--- src/rtl/spi_pwm_multi.sv ---
// SPI-configured multi-channel PWM: LSB-first frames load per-channel shadow registers, which become active at each period wrap.
// Latency: a committed frame applies at the channel's next pwm_cnt wrap. Backpressure: none (SPI has no stall); bad frames pulse cfg_err.
module spi_pwm_multi #(
  parameter int NUM_CH     = 4,
  parameter int DUTY_WIDTH = 8,
  parameter int DIV_WIDTH  = 16
) (
  input  logic              clk,
  input  logic              rst,
  input  logic              spi_sclk,
  input  logic              spi_mosi,
  input  logic              spi_cs,
  output logic              spi_miso,
  output logic [NUM_CH-1:0] pwm_out,
  output logic              cfg_err
);

  localparam int F  = 8 + DIV_WIDTH + DUTY_WIDTH;
  localparam int CW = $clog2(F + 2);
  localparam logic [CW-1:0] F_CNT    = CW'(F);
  localparam logic [CW-1:0] F_SAT    = CW'(F + 1);
  localparam logic [7:0]    NUM_CH_8 = 8'(NUM_CH);

  typedef struct packed {
    logic                  en;
    logic [DIV_WIDTH-1:0]  div;
    logic [DUTY_WIDTH-1:0] duty;
  } ch_cfg_t;

  typedef enum logic [1:0] {IDLE, SHIFT, COMMIT} state_t;

  logic [1:0]    sclk_s, mosi_s, cs_s;
  logic          sclk_d, cs_d;
  logic          sclk_rise, cs_fall, cs_rise;
  state_t        state;
  logic [CW-1:0] bit_cnt;
  logic [F-1:0]  shreg;
  logic [6:0]    idx;
  logic          idx_ok, commit_we;
  ch_cfg_t       frame_cfg;

  always_ff @(posedge clk) begin
    if (rst) begin
      sclk_s   <= '0;
      mosi_s   <= '0;
      cs_s     <= '0;
      sclk_d   <= 1'b0;
      cs_d     <= 1'b0;
      spi_miso <= 1'b0;
    end else begin
      sclk_s   <= {sclk_s[0], spi_sclk};
      mosi_s   <= {mosi_s[0], spi_mosi};
      cs_s     <= {cs_s[0], spi_cs};
      sclk_d   <= sclk_s[1];
      cs_d     <= cs_s[1];
      spi_miso <= mosi_s[1];
    end
  end

  // cs_d resets low, so a cs held low through reset never looks like a fresh frame start
  assign sclk_rise = sclk_s[1] & ~sclk_d;
  assign cs_fall   = cs_d & ~cs_s[1];
  assign cs_rise   = cs_s[1] & ~cs_d;

  assign idx       = shreg[6:0];
  assign idx_ok    = {1'b0, idx} < NUM_CH_8;
  assign commit_we = (state == COMMIT) && idx_ok;

  always_comb begin
    frame_cfg      = '0;
    frame_cfg.en   = shreg[7];
    frame_cfg.div  = shreg[8 +: DIV_WIDTH];
    frame_cfg.duty = shreg[8 + DIV_WIDTH +: DUTY_WIDTH];
  end

  always_ff @(posedge clk) begin
    if (rst) begin
      state   <= IDLE;
      bit_cnt <= '0;
      shreg   <= '0;
      cfg_err <= 1'b0;
    end else begin
      cfg_err <= 1'b0;
      case (state)
        IDLE: begin
          if (cs_fall) begin
            state   <= SHIFT;
            bit_cnt <= '0;
          end
        end
        SHIFT: begin
          if (cs_rise) begin
            if (bit_cnt == F_CNT) begin
              state <= COMMIT;
            end else begin
              cfg_err <= 1'b1;
              state   <= IDLE;
            end
          end else if (sclk_rise) begin
            // extra edges only push the count to F+1 so the frame is rejected at cs rise
            if (bit_cnt < F_CNT) begin
              shreg   <= {mosi_s[1], shreg[F-1:1]};
              bit_cnt <= bit_cnt + CW'(1);
            end else begin
              bit_cnt <= F_SAT;
            end
          end
        end
        COMMIT: begin
          if (!idx_ok) cfg_err <= 1'b1;
          state <= IDLE;
        end
        default: state <= IDLE;
      endcase
    end
  end

  for (genvar i = 0; i < NUM_CH; i++) begin : g_ch
    ch_cfg_t               shadow, active;
    logic [DIV_WIDTH-1:0]  div_cnt;
    logic [DUTY_WIDTH-1:0] pwm_cnt;
    logic                  tick, pwm_q;

    assign tick = (div_cnt == active.div);

    always_ff @(posedge clk) begin
      if (rst) begin
        shadow  <= '0;
        active  <= '0;
        div_cnt <= '0;
        pwm_cnt <= '0;
        pwm_q   <= 1'b0;
      end else begin
        if (commit_we && (idx == 7'(i))) shadow <= frame_cfg;
        if (tick) begin
          div_cnt <= '0;
          pwm_cnt <= pwm_cnt + DUTY_WIDTH'(1);
          if (&pwm_cnt) active <= shadow;
        end else begin
          div_cnt <= div_cnt + DIV_WIDTH'(1);
        end
        pwm_q <= active.en && (pwm_cnt < active.duty);
      end
    end

    assign pwm_out[i] = pwm_q;
  end

endmodule

--- config.mk ---
export PLATFORM = ihp-sg13g2
export DESIGN_NAME = spi_pwm_multi
export DESIGN_NICKNAME = d
export VERILOG_FILES = /design/src/rtl/spi_pwm_multi.sv
export SDC_FILE = /design/constraint.sdc
export NUM_CORES = 1
export LEC_CHECK = 0
export ABC_CLOCK_PERIOD_IN_PS = 1600
export BUFFER_PORTS_ARGS = -buffer_cell sg13g2_buf_2
export CAP_MARGIN = 20
export CORE_MARGIN = 25
export CORE_UTILIZATION = 50
export CTS_BUF_LIST = sg13g2_buf_8 sg13g2_buf_16
export CTS_CLUSTER_DIAMETER = 100
export CTS_CLUSTER_SIZE = 4
export DETAILED_ROUTE_END_ITERATION = 10
export GPL_TIMING_DRIVEN = 1
export PLACE_DENSITY = 0.67
export SYNTH_ARGS = -nofsm -noshare
export SYNTH_HDL_FRONTEND = slang
export SYNTH_SLANG_ARGS = --single-unit
--- constraint.sdc ---
create_clock -name clk -period 1.6 [get_ports clk]
set_input_delay 0.08 -clock clk [delete_from_list [all_inputs] [get_ports clk]]
set_output_delay 0.08 -clock clk [all_outputs]
set_load 0.02 [all_outputs]
Word level (Yosys, flattened, before mapping)
Cells that the tools add are included.
{"block": "totals", "ff_bits": 350, "in_bits": 5, "output_inout_bits": 6, "elab_cells": 118}
{"block": "op_classes", "addsub": 9, "order_cmp": 6, "n_eq_ne": 14, "n_mux": 13, "bitwise": 7, "n_reduce_logical": 23}
{"cell": "adder 16 x 1 -> 16 bit (second input constant)", "count": 4}
{"cell": "== test 16 bit", "count": 4}
{"cell": "AND reduction 9 bit", "count": 4}
{"cell": "adder 8 x 1 -> 8 bit (second input constant)", "count": 4}
{"cell": "< comparator 8 bit", "count": 4}
{"cell": "two-way mux 6 bit", "count": 4}
{"cell": "== test 7 x 2 -> 1 bit (second input constant)", "count": 2}
{"cell": "case mux 6 bit (2 select lines)", "count": 1}
{"cell": "logical AND 1 bit", "count": 9}
{"cell": "!= test 2 bit (second input constant)", "count": 4}
{"cell": "AND reduction 4 bit", "count": 2}
{"cell": "OR reduction 2 bit", "count": 4}
{"cell": "== test 7 x 1 -> 1 bit (second input constant)", "count": 1}
{"cell": "zero test 7 bit", "count": 1}
{"cell": "< comparator 7 x 3 -> 1 bit (second input constant)", "count": 1}
{"cell": "adder 6 x 1 -> 6 bit (second input constant)", "count": 1}
{"cell": "== test 6 bit (second input constant)", "count": 1}
{"cell": "< comparator 6 bit (second input constant)", "count": 1}
{"cell": "two-way mux 2 bit", "count": 3}
{"cell": "inverter 1 bit", "count": 4}
{"cell": "case mux 2 bit (2 select lines)", "count": 1}
{"cell": "AND 1 bit", "count": 3}
{"cell": "two-way mux 1 bit", "count": 3}
{"cell": "== test 2 x 1 -> 1 bit (second input constant)", "count": 1}
{"cell": "other kinds (5)", "count": 5}

Logic depth before layout (Yosys ltp)
Gate-level depths: netlist of the first run.
{"block": "depth", "word_depth": 5, "depth_mapped": 10, "ltp_nobuf": 6}

Least setup slack after synthesis of the first run
OpenSTA, ideal clock, no wires.
{"block": "synth_timing", "kind": "reg-to-reg", "startpoint": "register g_ch[2].div_cnt[0]", "endpoint": "register g_ch[2].active[5] (netlist bit)", "setup_time_ns": 0.117, "arrival_ns": 1.336, "required_ns": 1.483, "slack_ns": 0.148, "stages_incl_launch_ff": 10, "n_path_buf": 3, "synth_period_minus_slack_ns": 1.452, "cell_sequence": "dfrbpq_1 -> buf_8 -> xnor2_1 -> nand4_1 -> nor4_2 -> nand4_1 -> buf_4 -> buf_8 -> mux2_1 -> and2_1"}
{"block": "synth_via", "elab_chain_len": 2}
{"item": "start: declaration", "line": "120", "source": "logic [DIV_WIDTH-1:0] div_cnt;"}
{"item": "start signal: assignment", "line": "140", "source": "div_cnt <= div_cnt + DIV_WIDTH'(1);"}
{"item": "== test 16 bit", "line": "124", "source": "assign tick = (div_cnt == active.div);"}
{"item": "AND reduction 9 bit (no source line)"}
{"item": "end signal: assignment", "line": "138", "source": "if (&pwm_cnt) active <= shadow;"}
{"item": "end: declaration", "line": "119", "source": "ch_cfg_t shadow, active;"}
No other way between the ends.
A chain may end at the register's enable or synchronous reset.

Final worst setup path of the first run
{"block": "layout_timing", "startpoint": "register g_ch[3].div_cnt[14]", "endpoint": "register g_ch[3].active[19] (netlist bit)"}
{"block": "layout_via", "elab_chain_len": 2}
{"item": "start: declaration", "line": "120"}
{"item": "start signal: assignment", "line": "140"}
{"item": "== test 16 bit", "line": "124"}
{"item": "AND reduction 9 bit (no source line)"}
{"item": "end signal: assignment", "line": "138"}
{"item": "end: declaration", "line": "119"}
No other way between the ends.

==> summary by stage, run 1 <==
Global route
The pin count of the biggest net entering global routing is 17. Global routing finished with a remaining overflow of 0. The total global-route track usage is 7.59%. The number of antenna violations at the first check in global routing is 0. The number of global-route vias before repair was 12,464. The wire length of the first global-routing pass is 79,900 um.

Clocking
The later pin in the worst-skew pair is clocked with a latency of 0.40 ns. The clock root buffer is buf_8. The CTS tree is built.

The clock edge transition at the registers on the reported setup and hold paths is 0.02 ns. The number of clock sinks is 350. The clock tree synthesis step divided the H-tree into 4 levels. No sink is reached through more buffers than the 3 on the longest clock path.

The number of clock buffers inserted by TritonCTS is 105.

Synthesis
The distinct cell type count after synthesis is 33. The fraction of post-synthesis cell area in the top cell type by area is 57.0%. Counting instances in the post-synthesis netlist gives the leading cell types as nand2_1 (382), dfrbpq_1 (350), a21oi_1 (228).

The synthesized instance count is 1,758. By area the synthesized netlist is led by dfrbpq_1 (57%), nand2_1 (9.2%), a21oi_1 (6.9%), xnor2_1 (4.1%), xor2_1 (3.3%). The share of synthesized area occupied by flip-flops and latches is 57.0%. The synthesized area divided by synthesized cell count is 17.1 um^2.

Among all cell types in the netlist, the one instantiated most often is nand2_1. In the synthesized netlist the dominant register cell turns out to be dfrbpq_1. Of all cell types, the one taking the most synthesized area is dfrbpq_1.

The number of synthesized register bits is 350. The count of synthesis-stage warnings from yosys is 1. The summed instance area of the synthesized netlist is 0.0301 mm^2.

Pwr
The total power draw is 25,900 uW. Dividing total power by cell area gives a power density of 676 mW/mm^2. For this design the static power due to leakage is 1.56 uW.

VDD sags by at most 15,700 uV.

Routing
The total wire length after detailed routing is 49,200 um. The number of nets with antenna violations after routing is 0. The per-cell via count in the routed design is 5.30. In the routed design, unresolved DRC markers number 0. The via count is 12,025.

After detailed routing, the average wire length per cell comes to 21.7 um. The number of DRC markers after the initial detailed-route iteration is 550. The first-pass iteration count of the detailed router is 4.

Floorplan
The floorplan step defined a die boundary enclosing 0.0871 mm^2. The die width is 295 um. From bottom edge to top edge, the die measures 295 um. The core area is 0.0591 mm^2.

The boundary pin count is 11. The floorplan row count is 64. The initial cell density of the core is 50.9%.

The flow inserted 0 tap cells.

STA
The minimum clock period after layout is 1.56 ns. The total count of max-transition violations in the final report is 0. The slew at the pin closest to its max-slew limit is 0.357 ns.

The max-fanout violation count is 1. The worst slew slack as a fraction of its limit is 85.8%. The final critical path takes up 97.4% of the cycle. The final setup slack of the worst path is 0.0421 ns. The final count of negative-setup-slack endpoints is 0. The worst setup skew after layout is 0.00678 ns.

The peak clock frequency supported by timing is 642 MHz. The number of endpoints with negative hold slack in the final report is 0. The worst hold-check slack is 0.207 ns.

Placed design
The post-placement worst setup slack is -0.0613 ns. The number of buffers inserted by port buffering is 10. Routability-driven placement finished with a final weighted congestion of 0.441. The HPWL after detailed placement is 34,300 um.

The total placed cells including tap cells is 2,139.

Critical path
In this run the worst path has a maximum fanout of 8. The sort of element at the start of the critical path is a register. The setup path with the least slack is of type register to register. The signal on the critical path passes through xor2_1 > nor4_2 > nand4_1 > buf_2 > nor4_2 > buf_2 > buf_8 > buf_4 > nand2_1 > a21oi_1. For the worst setup path, the data required time is 1.87 ns. The worst setup path is captured at a register. The data arrival at the endpoint of the critical path is 1.83 ns.

The depth of the worst register-to-register path is 10. The largest single stage delay on the critical path is 0.19 ns. The standard cell with the maximum stage delay on the critical path is dfrbpq_1.

Final layout
The layout-stage area growth over the synthesis result is 27.5%. The fraction of final layout cells with drive strength greater than 1 is 8.46%. In the final design database the tool counted 2,267 nets. The final cell count without fillers is 2,269.

Measured on the finished design, the core utilization comes to 64.8%. The antenna diode count is 0.

Worst hold path
The hold-critical path depth is 3. The class of the tightest hold or removal check is primary input to register.

Job
The tool flagged a number of max-cap violations equal to 0.

Run status
The run finished, with violations left. The final reports fail on fanout limit.
## final timing paths
| path | startpoint | end | slack (ns) |
|---|---|---|---|
| worst max-delay path | g_ch[3].div_cnt[14] | g_ch[3].active[19] | 0.04 |
| worst min-delay path | spi_cs | cs_s[0] | 0.21 |
| worst max register to register | g_ch[3].div_cnt[14] | g_ch[3].active[19] | 0.04 |
| worst min register to register | cs_s[0] | cs_s[1] | 0.25 |
## power by group
part / total [uW] / internal (uW) / switching, uW
clock: 13700 / 10200 / 3550
sequential: 11900 / 11900 / 19.6
combinational: 263 / 61.2 / 202
## worst max-delay path, delay by kind of cell, from the launching register on
family | cells | cell delay, ns
buf+inv | 4 | 0.46
flops | 1 | 0.19
compound gates | 1 | 0.07
simple gates | 4 | 0.58
xor+xnor | 1 | 0.12
## flip-flops by register name (all words and copies together), names as in the netlist, 2 cells and up
name	cells
g_ch.pwm_cnt	32
sclk_s	2
g_ch.pwm_q	4
bit_cnt	6
g_ch.div_cnt	64
g_ch.shadow	100
mosi_s	2
shreg	32
state	2
cs_s	2
g_ch.active	100
## cells in the final DEF, fill, tap and decap left out, drive strengths merged
cell         synthesis  final
a21o                 5      5
a21oi              228    228
a221oi               8      8
and2                28     28
and3                 2      2
and4                 6      6
buf                148    305
dfrbpq             350    350
dlygate4sd3          0      4
inv                 40     41
mux2                25     25
nand2              383    383
nand2b              98     98
nand3               34     34
nand3b               4      4
nand4               27     27
nor2               120    120
nor2b               28     28
nor3                24     24
nor4                16     16
o21ai               15     15
or2                  7      7
or3                  6      6
or4                  2      2
tiehi                1    350
xnor2               84     84
xor2                69     69
## metal layers
layer	up-vias	wire [um]	global-route usage, %
Metal1	6655	-	-
Metal2	5220	28200	19.8
Metal3	148	20000	11.4
Metal4	2	999	0.0547
Metal5	-	5	0
## through the flow
| step | instance area (um^2) | TNS [ns] |
|---|---|---|
| floorplan | 32600 | 0 |
| global placement | 32900 | -0.0694 |
| detailed placement | 32900 | -0.793 |
| CTS | 38100 | 0 |
| global route | 38300 | -1.22 |
| finish | 38300 | 0 |
## layout make-up
cell class	count	area [um^2]
timing repair buffer	196	1700
fill	2820	20800
inverter	40	218
tie	350	2540
clock buffer	113	5100
clock inverter	1	7.26
sequential	350	17200
multi-input combinational	1219	11600
## cell families (layout without fill, tap and decap cells)
family	after synthesis	in the layout	synth area share, %
AO/OA/AOI/OAI	256	256	7.93
buffers and inverters	188	350	4.80
XOR/XNOR	153	153	7.39
multiplexers	25	25	1.51
other	1	350	0.0241
flip-flops	350	350	57.0
AND/OR/NAND/NOR	785	785	21.3
## what timing repair did
item,4_1_cts,5_1_grt
endpoints found under the setup margin,37,116
cloned,0,0
hold buffers,4,0
gates resized for setup,3,30
pin swaps,2,15
endpoints found under the hold margin,5,0
setup buffers,5,7
Power figures use the tool's default switching activity.
==> run 2, diff against run 1 <==
CELL_PAD_IN_SITES_DETAIL_PLACEMENT = 1   (was unset)
CELL_PAD_IN_SITES_GLOBAL_PLACEMENT = 1   (was unset)
PLACE_DENSITY = 0.8   (was 0.67)
==> run 2 against run 1 <==
- the run still ends with fanout limit unresolved
- power up 0.55%
- combinational power up 9.1%
- hold slack worse by 0.0023 ns
- utilization up 0.25 points
- non-clock buffer count up 6
- via count up 5.0%
- global-route usage up 1.5 points
- routed wire length up 20%
- critical path type unchanged
- critical endpoint is now g_ch[0].pwm_cnt[4]
- largest power group unchanged
==> summary by stage, run 2 (same netlist as run 1, synthesis figures left out) <==
Final layout
The final cell count without fillers is 2,275 (+0.26%). The final standard cell utilization of the core was 65.1% (+0.25 points). The area growth from synthesis to layout is 28.0%. The largest registers in the layout are g_ch.active: 100 flops, g_ch.shadow: 100 flops, g_ch.div_cnt: 64 flops. The cell area after layout is 0.0385 mm^2 (+0.39%). The final-stage net count is 2,273 (+0.26%).

The fraction of final layout cells with drive strength greater than 1 is 9.71% (+1.3 points). The number of fill cells is 3,613 (+28%). The antenna diode count was 0 (unchanged). The library cell used most frequently in the layout, excluding fill and tap cells, is nand2_1. The library cells used most frequently in the layout, excluding fill and tap cells, are nand2_1 (382), tiehi (350), dfrbpq_1 (333), a21oi_1 (227), buf_1 (128).

Floorplan
The initial cell density of the core is 50.9% (unchanged). The core area is 0.0591 mm^2 (unchanged). The die width is 295 um (unchanged).

The area of the die is 0.0871 mm^2 (unchanged). The floorplan row count was 64 (unchanged). The tap cell instance count came to 0 (unchanged). The die height came to 295 um (unchanged).

The boundary pin count is 11 (unchanged).

STA
The slew at the pin closest to its max-slew limit was 0.421 ns (+0.0647 ns). The final cycle utilization of the critical path was 94.7% (-2.7 points). The setup TNS after final layout came to 0 ns (unchanged). The peak clock frequency supported by timing is 660 MHz (+2.8%). The minimum clock period after layout was 1.51 ns (-0.0432 ns). The total count of max-transition violations in the final report is 0 (unchanged). The max-fanout violation count came to 1 (unchanged). The worst setup skew after layout came to 0.00821 ns (+0.00143 ns).

Setup repair after global routing could not meet its margin everywhere. The worst slew slack as a fraction of its limit was 83.2% (-2.6 points). The final count of negative-setup-slack endpoints is 0 (unchanged). The number of endpoints with negative hold slack in the final report is 0 (unchanged).

Critical path
The data arrival at the endpoint of the critical path came to 1.80 ns (-0.03 ns). The biggest fanout along the worst timing path is 8 (unchanged). The worst path required time is 1.89 ns (+0.02 ns). The beginning of the worst register-to-register path is g_ch[0].active[8].

The start-to-end type of the worst setup path is register to register. The endpoint class of the critical path is a register. The setup slack of the worst register-to-register path came to 0.09 ns (+0.04 ns). STA classifies the critical path startpoint as a register. Walking the worst path, the cells encountered are xor2_1 > nor4_1 > nand4_1 > buf_2 > buf_1 > buf_1 > buf_2 > nor3_1 > xnor2_1 > nor2_1. The depth of the worst register-to-register path is 10 (unchanged). The stage delay of the slowest cell on the critical path is 0.20 ns (about the same). Grouping stages by cell kind, the critical path spends the most delay in simple AND/OR/NAND/NOR gates.

The standard cell with the maximum stage delay on the critical path is nor4_1. The number of buffer and inverter instances along the worst setup path is 4 (unchanged). The worst register-to-register path ends at g_ch[0].pwm_cnt[4].

Placed design
The detailed placer's ending HPWL is 38,800 um (+13%). The cell area reported after detailed placement is 0.0329 mm^2 (about the same). The final weighted congestion in routability-driven placement is 0.445 (+0.95%). The total placed cells including tap cells came to 2,139 (unchanged). The number of buffers inserted by port buffering is 10 (unchanged).

Clocking
TritonCTS built the clock tree. The number of buffers on the longest clock path is 3 (unchanged). The number of clock sinks is 350 (unchanged).

The clock insertion delay at the later pin of the skew report was 0.41 ns (about the same). The clock edge transition at the registers on the reported setup and hold paths is 0.02 ns (about the same). The number of clock buffers inserted by TritonCTS is 105 (unchanged). The maximum level of the CTS H-tree is 4 (unchanged). The clock root buffer is buf_8.

Global route
The wire length of the first global-routing pass is 94,000 um (+18%). The pin count of the biggest net entering global routing is 17 (unchanged). The total global-route track usage is 9.09% (+1.5 points). The number of global-route vias before repair is 13,475 (+8.1%). The number of antenna violations at the first check in global routing is 0 (unchanged). The remaining global-route overflow is 0 (unchanged).

Worst hold path
The worst hold path terminates at cs_s[0]. The class of the tightest hold or removal check is primary input to register. The critical hold path startpoint is spi_cs.

The hold-critical path depth is 3 (unchanged).

Routing
The total wire length after detailed routing came to 59,100 um (+20%). The first-pass iteration count of the detailed router is 4 (unchanged). The highest metal layer with signal wires is Metal4. The detailed-routing wirelength on Metal2 came to 34,900 um (+24%). The residual DRC count is 0 (unchanged). The routed length on Metal4 is 1360 um (+36%).

The detail-routed net length per standard cell came to 26.0 um (+20%). The number of DRC markers after the initial detailed-route iteration is 611 (+11%). The number of nets with antenna violations after routing is 0 (unchanged). The per-cell via count in the routed design came to 5.55 (+4.7%). The amount of wire on Metal3 after detailed routing is 22,800 um (+14%). The via count is 12,623 (+5.0%).

Pwr
The fraction of power spent switching nets is 15.0% (+0.45 points). The clock network fraction of design power came to 53.1% (+0.2 points). The net switching power was 3910 uW (+3.7%). The power per cell area came to 677 mW/mm^2 (+0.16%). The leakage power is 1.31 uW (-16%). The maximum vdd ir drop is 14,600 uV (-7.0%). The combinational cell fraction of total power is 1.1% (about the same). The power share of the sequential group is 45.8% (-0.3 points). The internal portion of total power is 22,100 uW (about the same). The total power draw is 26,000 uW (+0.55%).

Job
The max-cap check violation count is 0 (unchanged).

Run status
The checks that failed: fanout limit. The flow ran to the end, but the final reports show violations.
==> run 2: changes by cell type in the layout (fill, tap and decap cells not counted), moves of 5 or more <==
cell      delta
buf_4        +5
buf_2       +14
dfrbpq_2     +7
buf_1       -14
dfrbpq_1     -7
==> run 2: worst reg2reg max path: stages (launching register included) <==
cell	delay, ns
dfrbpq_1	0.19
xor2_1	0.12
nor4_1	0.20
nand4_1	0.14
buf_2	0.11
buf_1	0.08
buf_1	0.10
buf_2	0.15
nor3_1	0.15
xnor2_1	0.12
nor2_1	0.04
==> run 2: power by group through the flow <==
| stage | registers [uW] | logic [uW] | clock network, uW |
|---|---|---|---|
| final | 11900 | 287 | 13800 |
| after global routing | 11900 | 331 | 14300 |
| after CTS | 11900 | 261 | 13900 |
| after detailed placement | 12000 | 252 | 0 |
| after global placement | 12000 | 246 | 0 |
| after floorplan | 12000 | 191 | 0 |
==> run 2: metrics by stage <==
step / hold WS (ns) / setup slack [ns]
2_1_floorplan: 0.170 / 0.148
3_3_place_gp: 0.234 / -0.0200
3_5_place_dp: 0.236 / -0.226
4_1_cts: 0.167 / 0.00982
5_1_grt: 0.175 / -0.0270
6_report: 0.204 / 0.0853
==> run 2: worst max path at each step <==
stage	slack, ns	from	cells past startpoint	endpoint
5_1_grt	-0.03	g_ch[2].div_cnt[15]	8	g_ch[2].pwm_cnt[4]
6_report	0.09	g_ch[0].active[8]	10	g_ch[0].pwm_cnt[4]
3_5_place_dp	-0.23	g_ch[0].div_cnt[5]	10	g_ch[0].active[9]
2_1_floorplan	0.15	g_ch[2].div_cnt[0]	9	g_ch[2].active[5]
4_1_cts	0.01	g_ch[0].div_cnt[11]	9	g_ch[0].active[18]
3_3_place_gp	-0.02	g_ch[3].div_cnt[11]	9	g_ch[3].active[14]
==> run 2: cell type report <==
cell class / instances / area, um^2 / share of cell area (%)
timing repair buffer: 202 / 1820 / 4.74
sequential: 350 / 17200 / 44.7
tie: 350 / 2540 / 6.60
multi-input combinational: 1219 / 11600 / 30.2
clock inverter: 1 / 7.26 / 0.0189
inverter: 40 / 218 / 0.566
clock buffer: 113 / 5100 / 13.3
==> run 2: timing repair <==
item / in CTS / in global routing
endpoints found under the setup margin: 28 / 190
hold endpoints to repair: 11 / 0
hold buffers: 4 / 0
setup buffers: 6 / 15
gates resized for setup: 8 / 49
pin swaps: 2 / 29
==> run 2: metal layers <==
layer	track usage, %	vias up
Metal1	-	6680
Metal2	24.5	5791
Metal3	12.9	152
Metal4	0.239	0
Metal5	0	-
==> run 3, diff against run 2 <==
ABC_CLOCK_PERIOD_IN_PS = 1850   (was 1600)
clock period = 1.85 ns   (was 1.6 ns; I/O delays follow)
==> run 3 against run 2 <==
- the run still ends with fanout limit unresolved
- clock power shrank 14%
- setup slack gained 0.056 ns
- critical path depth shrank 1
- critical endpoint is now g_ch[0].active[8]
- register-to-register slack gained 0.06 ns
- final cell count shrank 2.3%
- first-iteration DRC count shrank 0.16%
- hold slack gained 0.0066 ns
==> summary by stage, run 3 (same netlist as run 1, synthesis figures left out) <==
Run status
The flow ran to the end, but the final reports show violations. The final reports fail on fanout limit.

Global route
The number of antenna violations at the first check in global routing is 0 (unchanged). The wire length of the first global-routing pass was 91,000 um (-3.2%). The pin count of the biggest net entering global routing is 17 (unchanged). The number of global-route vias before repair is 13,316 (-1.2%). The total global-route track usage is 8.77% (-0.32 points). The remaining global-route overflow is 0 (unchanged).

Final layout
The fraction of final layout cells with drive strength greater than 1 is 6.66% (-3.1 points). The library cells used most frequently in the layout, excluding fill and tap cells, are nand2_1 (382), dfrbpq_1 (350), tiehi (350), a21oi_1 (228), nor2_1 (119). The final standard cell utilization of the core is 63.8% (-1.3 points). The final cell count without fillers was 2,222 (-2.3%). The final-stage net count is 2,220 (-2.3%). The antenna diode count was 0 (unchanged). The number of fill cells is 3,601 (-0.33%). The layout-stage area growth over the synthesis result is 25.5%. The most common cell after layout, fill and taps aside is nand2_1. The largest registers in the layout are g_ch.active: 100 flops, g_ch.shadow: 100 flops, g_ch.div_cnt: 64 flops.

Critical path
The stage delay of the slowest cell on the critical path is 0.23 ns (+0.03 ns). Walking the worst path, the cells encountered are xor2_1 > nor4_1 > nand4_1 > buf_2 > nor4_1 > buf_1 > buf_2 > nand2b_1 > a21oi_1. STA classifies the critical path startpoint as a register.

STA classifies the critical path endpoint as a register. The endpoint identified for the worst register-to-register timing path is g_ch[0].active[8]. The depth of the worst register-to-register path is 9 (-1). The start-to-end type of the worst setup path is register to register. The startpoint identified for the worst register-to-register timing path is g_ch[0].div_cnt[0]. The worst path required time is 2.13 ns (+0.24 ns).

The biggest fanout along the worst timing path is 8 (unchanged). The cell class contributing the biggest share of worst-path delay is simple AND/OR/NAND/NOR gates. The number of buffer and inverter instances along the worst setup path was 3 (-1).

The data arrival at the endpoint of the critical path is 1.99 ns (+0.19 ns). Among all stages on the critical path, the largest delay is contributed by dfrbpq_1. The setup slack of the worst register-to-register path came to 0.14 ns (+0.06 ns).

Placed design
The total placed cells including tap cells is 2,101 (-1.8%). The detailed placer's ending HPWL was 38,100 um (-1.9%). The number of buffers inserted by port buffering came to 10 (unchanged). The final weighted congestion in routability-driven placement is 0.444 (-0.31%).

Routing
The total wire length after detailed routing came to 56,600 um (-4.2%). The number of DRC markers after the initial detailed-route iteration is 610 (-0.16%). The number of nets with antenna violations after routing is 0 (unchanged). The via count came to 12,404 (-1.7%).

The first-pass iteration count of the detailed router is 5 (+1). The per-cell via count in the routed design is 5.58 (+0.61%). The detail-routed net length per standard cell was 25.5 um (-1.9%). The residual DRC count is 0 (unchanged).

STA
The setup TNS after final layout was 0 ns (unchanged). The final count of negative-setup-slack endpoints was 0 (unchanged). The peak clock frequency supported by timing was 585 MHz (-11%). The number of endpoints with negative hold slack in the final report is 0 (unchanged). The worst setup skew after layout is 0.0156 ns (+0.00742 ns). The slew at the pin closest to its max-slew limit came to 0.423 ns (+0.00167 ns). The minimum clock period after layout is 1.71 ns (+0.194 ns).

The total count of max-transition violations in the final report is 0 (unchanged). The max-fanout violation count is 1 (unchanged). The final cycle utilization of the critical path was 92.4% (-2.3 points). The worst hold-check slack is 0.211 ns (+0.00658 ns).

The worst slew slack as a fraction of its limit is 83.1% (about the same).

Clocking
The number of buffers on the longest clock path is 3 (unchanged). The maximum level of the CTS H-tree is 4 (unchanged). The clock insertion delay at the later pin of the skew report was 0.41 ns (about the same). The clock edge transition at the registers on the reported setup and hold paths was 0.02 ns (about the same).

CTS placed an instance of buf_8 at the clock tree root. The number of clock buffers inserted by TritonCTS is 105 (unchanged). The CTS tree is built. The number of clock sinks is 350 (unchanged).

Worst hold path
The startpoint identified for the worst hold timing path is spi_sclk. The class of the tightest hold or removal check is primary input to register. The hold-critical path depth is 3 (unchanged). The worst hold path terminates at sclk_s[0].

Floorplan
The area of the die was 0.0871 mm^2 (unchanged). The boundary pin count came to 11 (unchanged). The core area is 0.0591 mm^2 (unchanged).

The die height was 295 um (unchanged). The floorplan row count is 64 (unchanged). The initial cell density of the core came to 50.9% (unchanged). The tap cell instance count was 0 (unchanged).

The die width is 295 um (unchanged).

Pwr
The leakage power is 1.35 uW (+3.5%). The power per cell area is 595 mW/mm^2 (-12%). The maximum vdd ir drop is 35,600 uV (+140%).

Job
The max-cap check violation count came to 0 (unchanged).
-- run 3: changes by cell type in the layout (fill, tap and decap cells not counted), moves of 11 or more --
| cell | delta |
|---|---|
| buf_1 | -11 |
| buf_2 | -27 |
| dfrbpq_1 | +17 |
| dfrbpq_2 | -17 |
-- run 3: how the worst max path moves through the flow --
stage	cells after the start	slack (ns)	to	from
after global routing	9	-0.07	g_ch[3].active[11]	g_ch[3].div_cnt[1]
after CTS	8	0.08	g_ch[0].active[8]	g_ch[0].div_cnt[0]
after global placement	8	0.14	g_ch[3].active[13]	g_ch[3].div_cnt[3]
after detailed placement	8	0.15	g_ch[3].active[11]	g_ch[3].div_cnt[1]
after floorplan	9	0.40	g_ch[2].active[5]	g_ch[2].div_cnt[0]
final	9	0.14	g_ch[0].active[8]	g_ch[0].div_cnt[0]
-- run 3: repair_timing --
| action | 4_1_cts | 5_1_grt |
|---|---|---|
| hold endpoints to repair | 4 | 0 |
| setup endpoints to repair | 0 | 43 |
| hold buffers | 4 | 0 |
| gates resized for setup | 0 | 4 |
| setup buffers | 0 | 3 |
-- run 3: where the power goes --
group / internal, uW / switching (uW) / total, uW
clock: 8780 / 3100 / 11900
sequential: 10300 / 17.4 / 10300
combinational: 50.0 / 188 / 238
-- run 3: stage by stage --
step	worst slack [ns]	instance area (um^2)	power, uW
6_report	0.141	37700	22400
2_1_floorplan	0.398	32600	10500
5_1_grt	-0.0728	37700	22900
3_3_place_gp	0.136	32500	10600
3_5_place_dp	0.148	32500	10600
4_1_cts	0.0773	37700	22500
-- run 3: layout make-up --
cell class              instances  area (um^2)  area share [%]
repair buffers                149         1230            3.27
flip-flops and latches        350        17100            45.5
tie cells                     350         2540            6.73
multi-input cells            1219        11500            30.4
clock buffers                 113         5100            13.5
clock inverters                 1         7.26          0.0192
inverters                      40          218           0.577
-- run 3: routing by layer --
metal	global-route usage [%]	wire length (um)	vias up
Metal5	0	8	-
Metal4	0.244	1300	2
Metal3	12.4	22000	177
Metal2	23.7	33300	5650
Metal1	-	-	6575
-- run 3: worst reg2reg max path: stages (launching register included) --
cell	delay (ns)
dfrbpq_1	0.23
xor2_1	0.12
nor4_1	0.20
nand4_1	0.16
buf_2	0.12
nor4_1	0.20
buf_1	0.19
buf_2	0.16
nand2b_1	0.12
a21oi_1	0.09
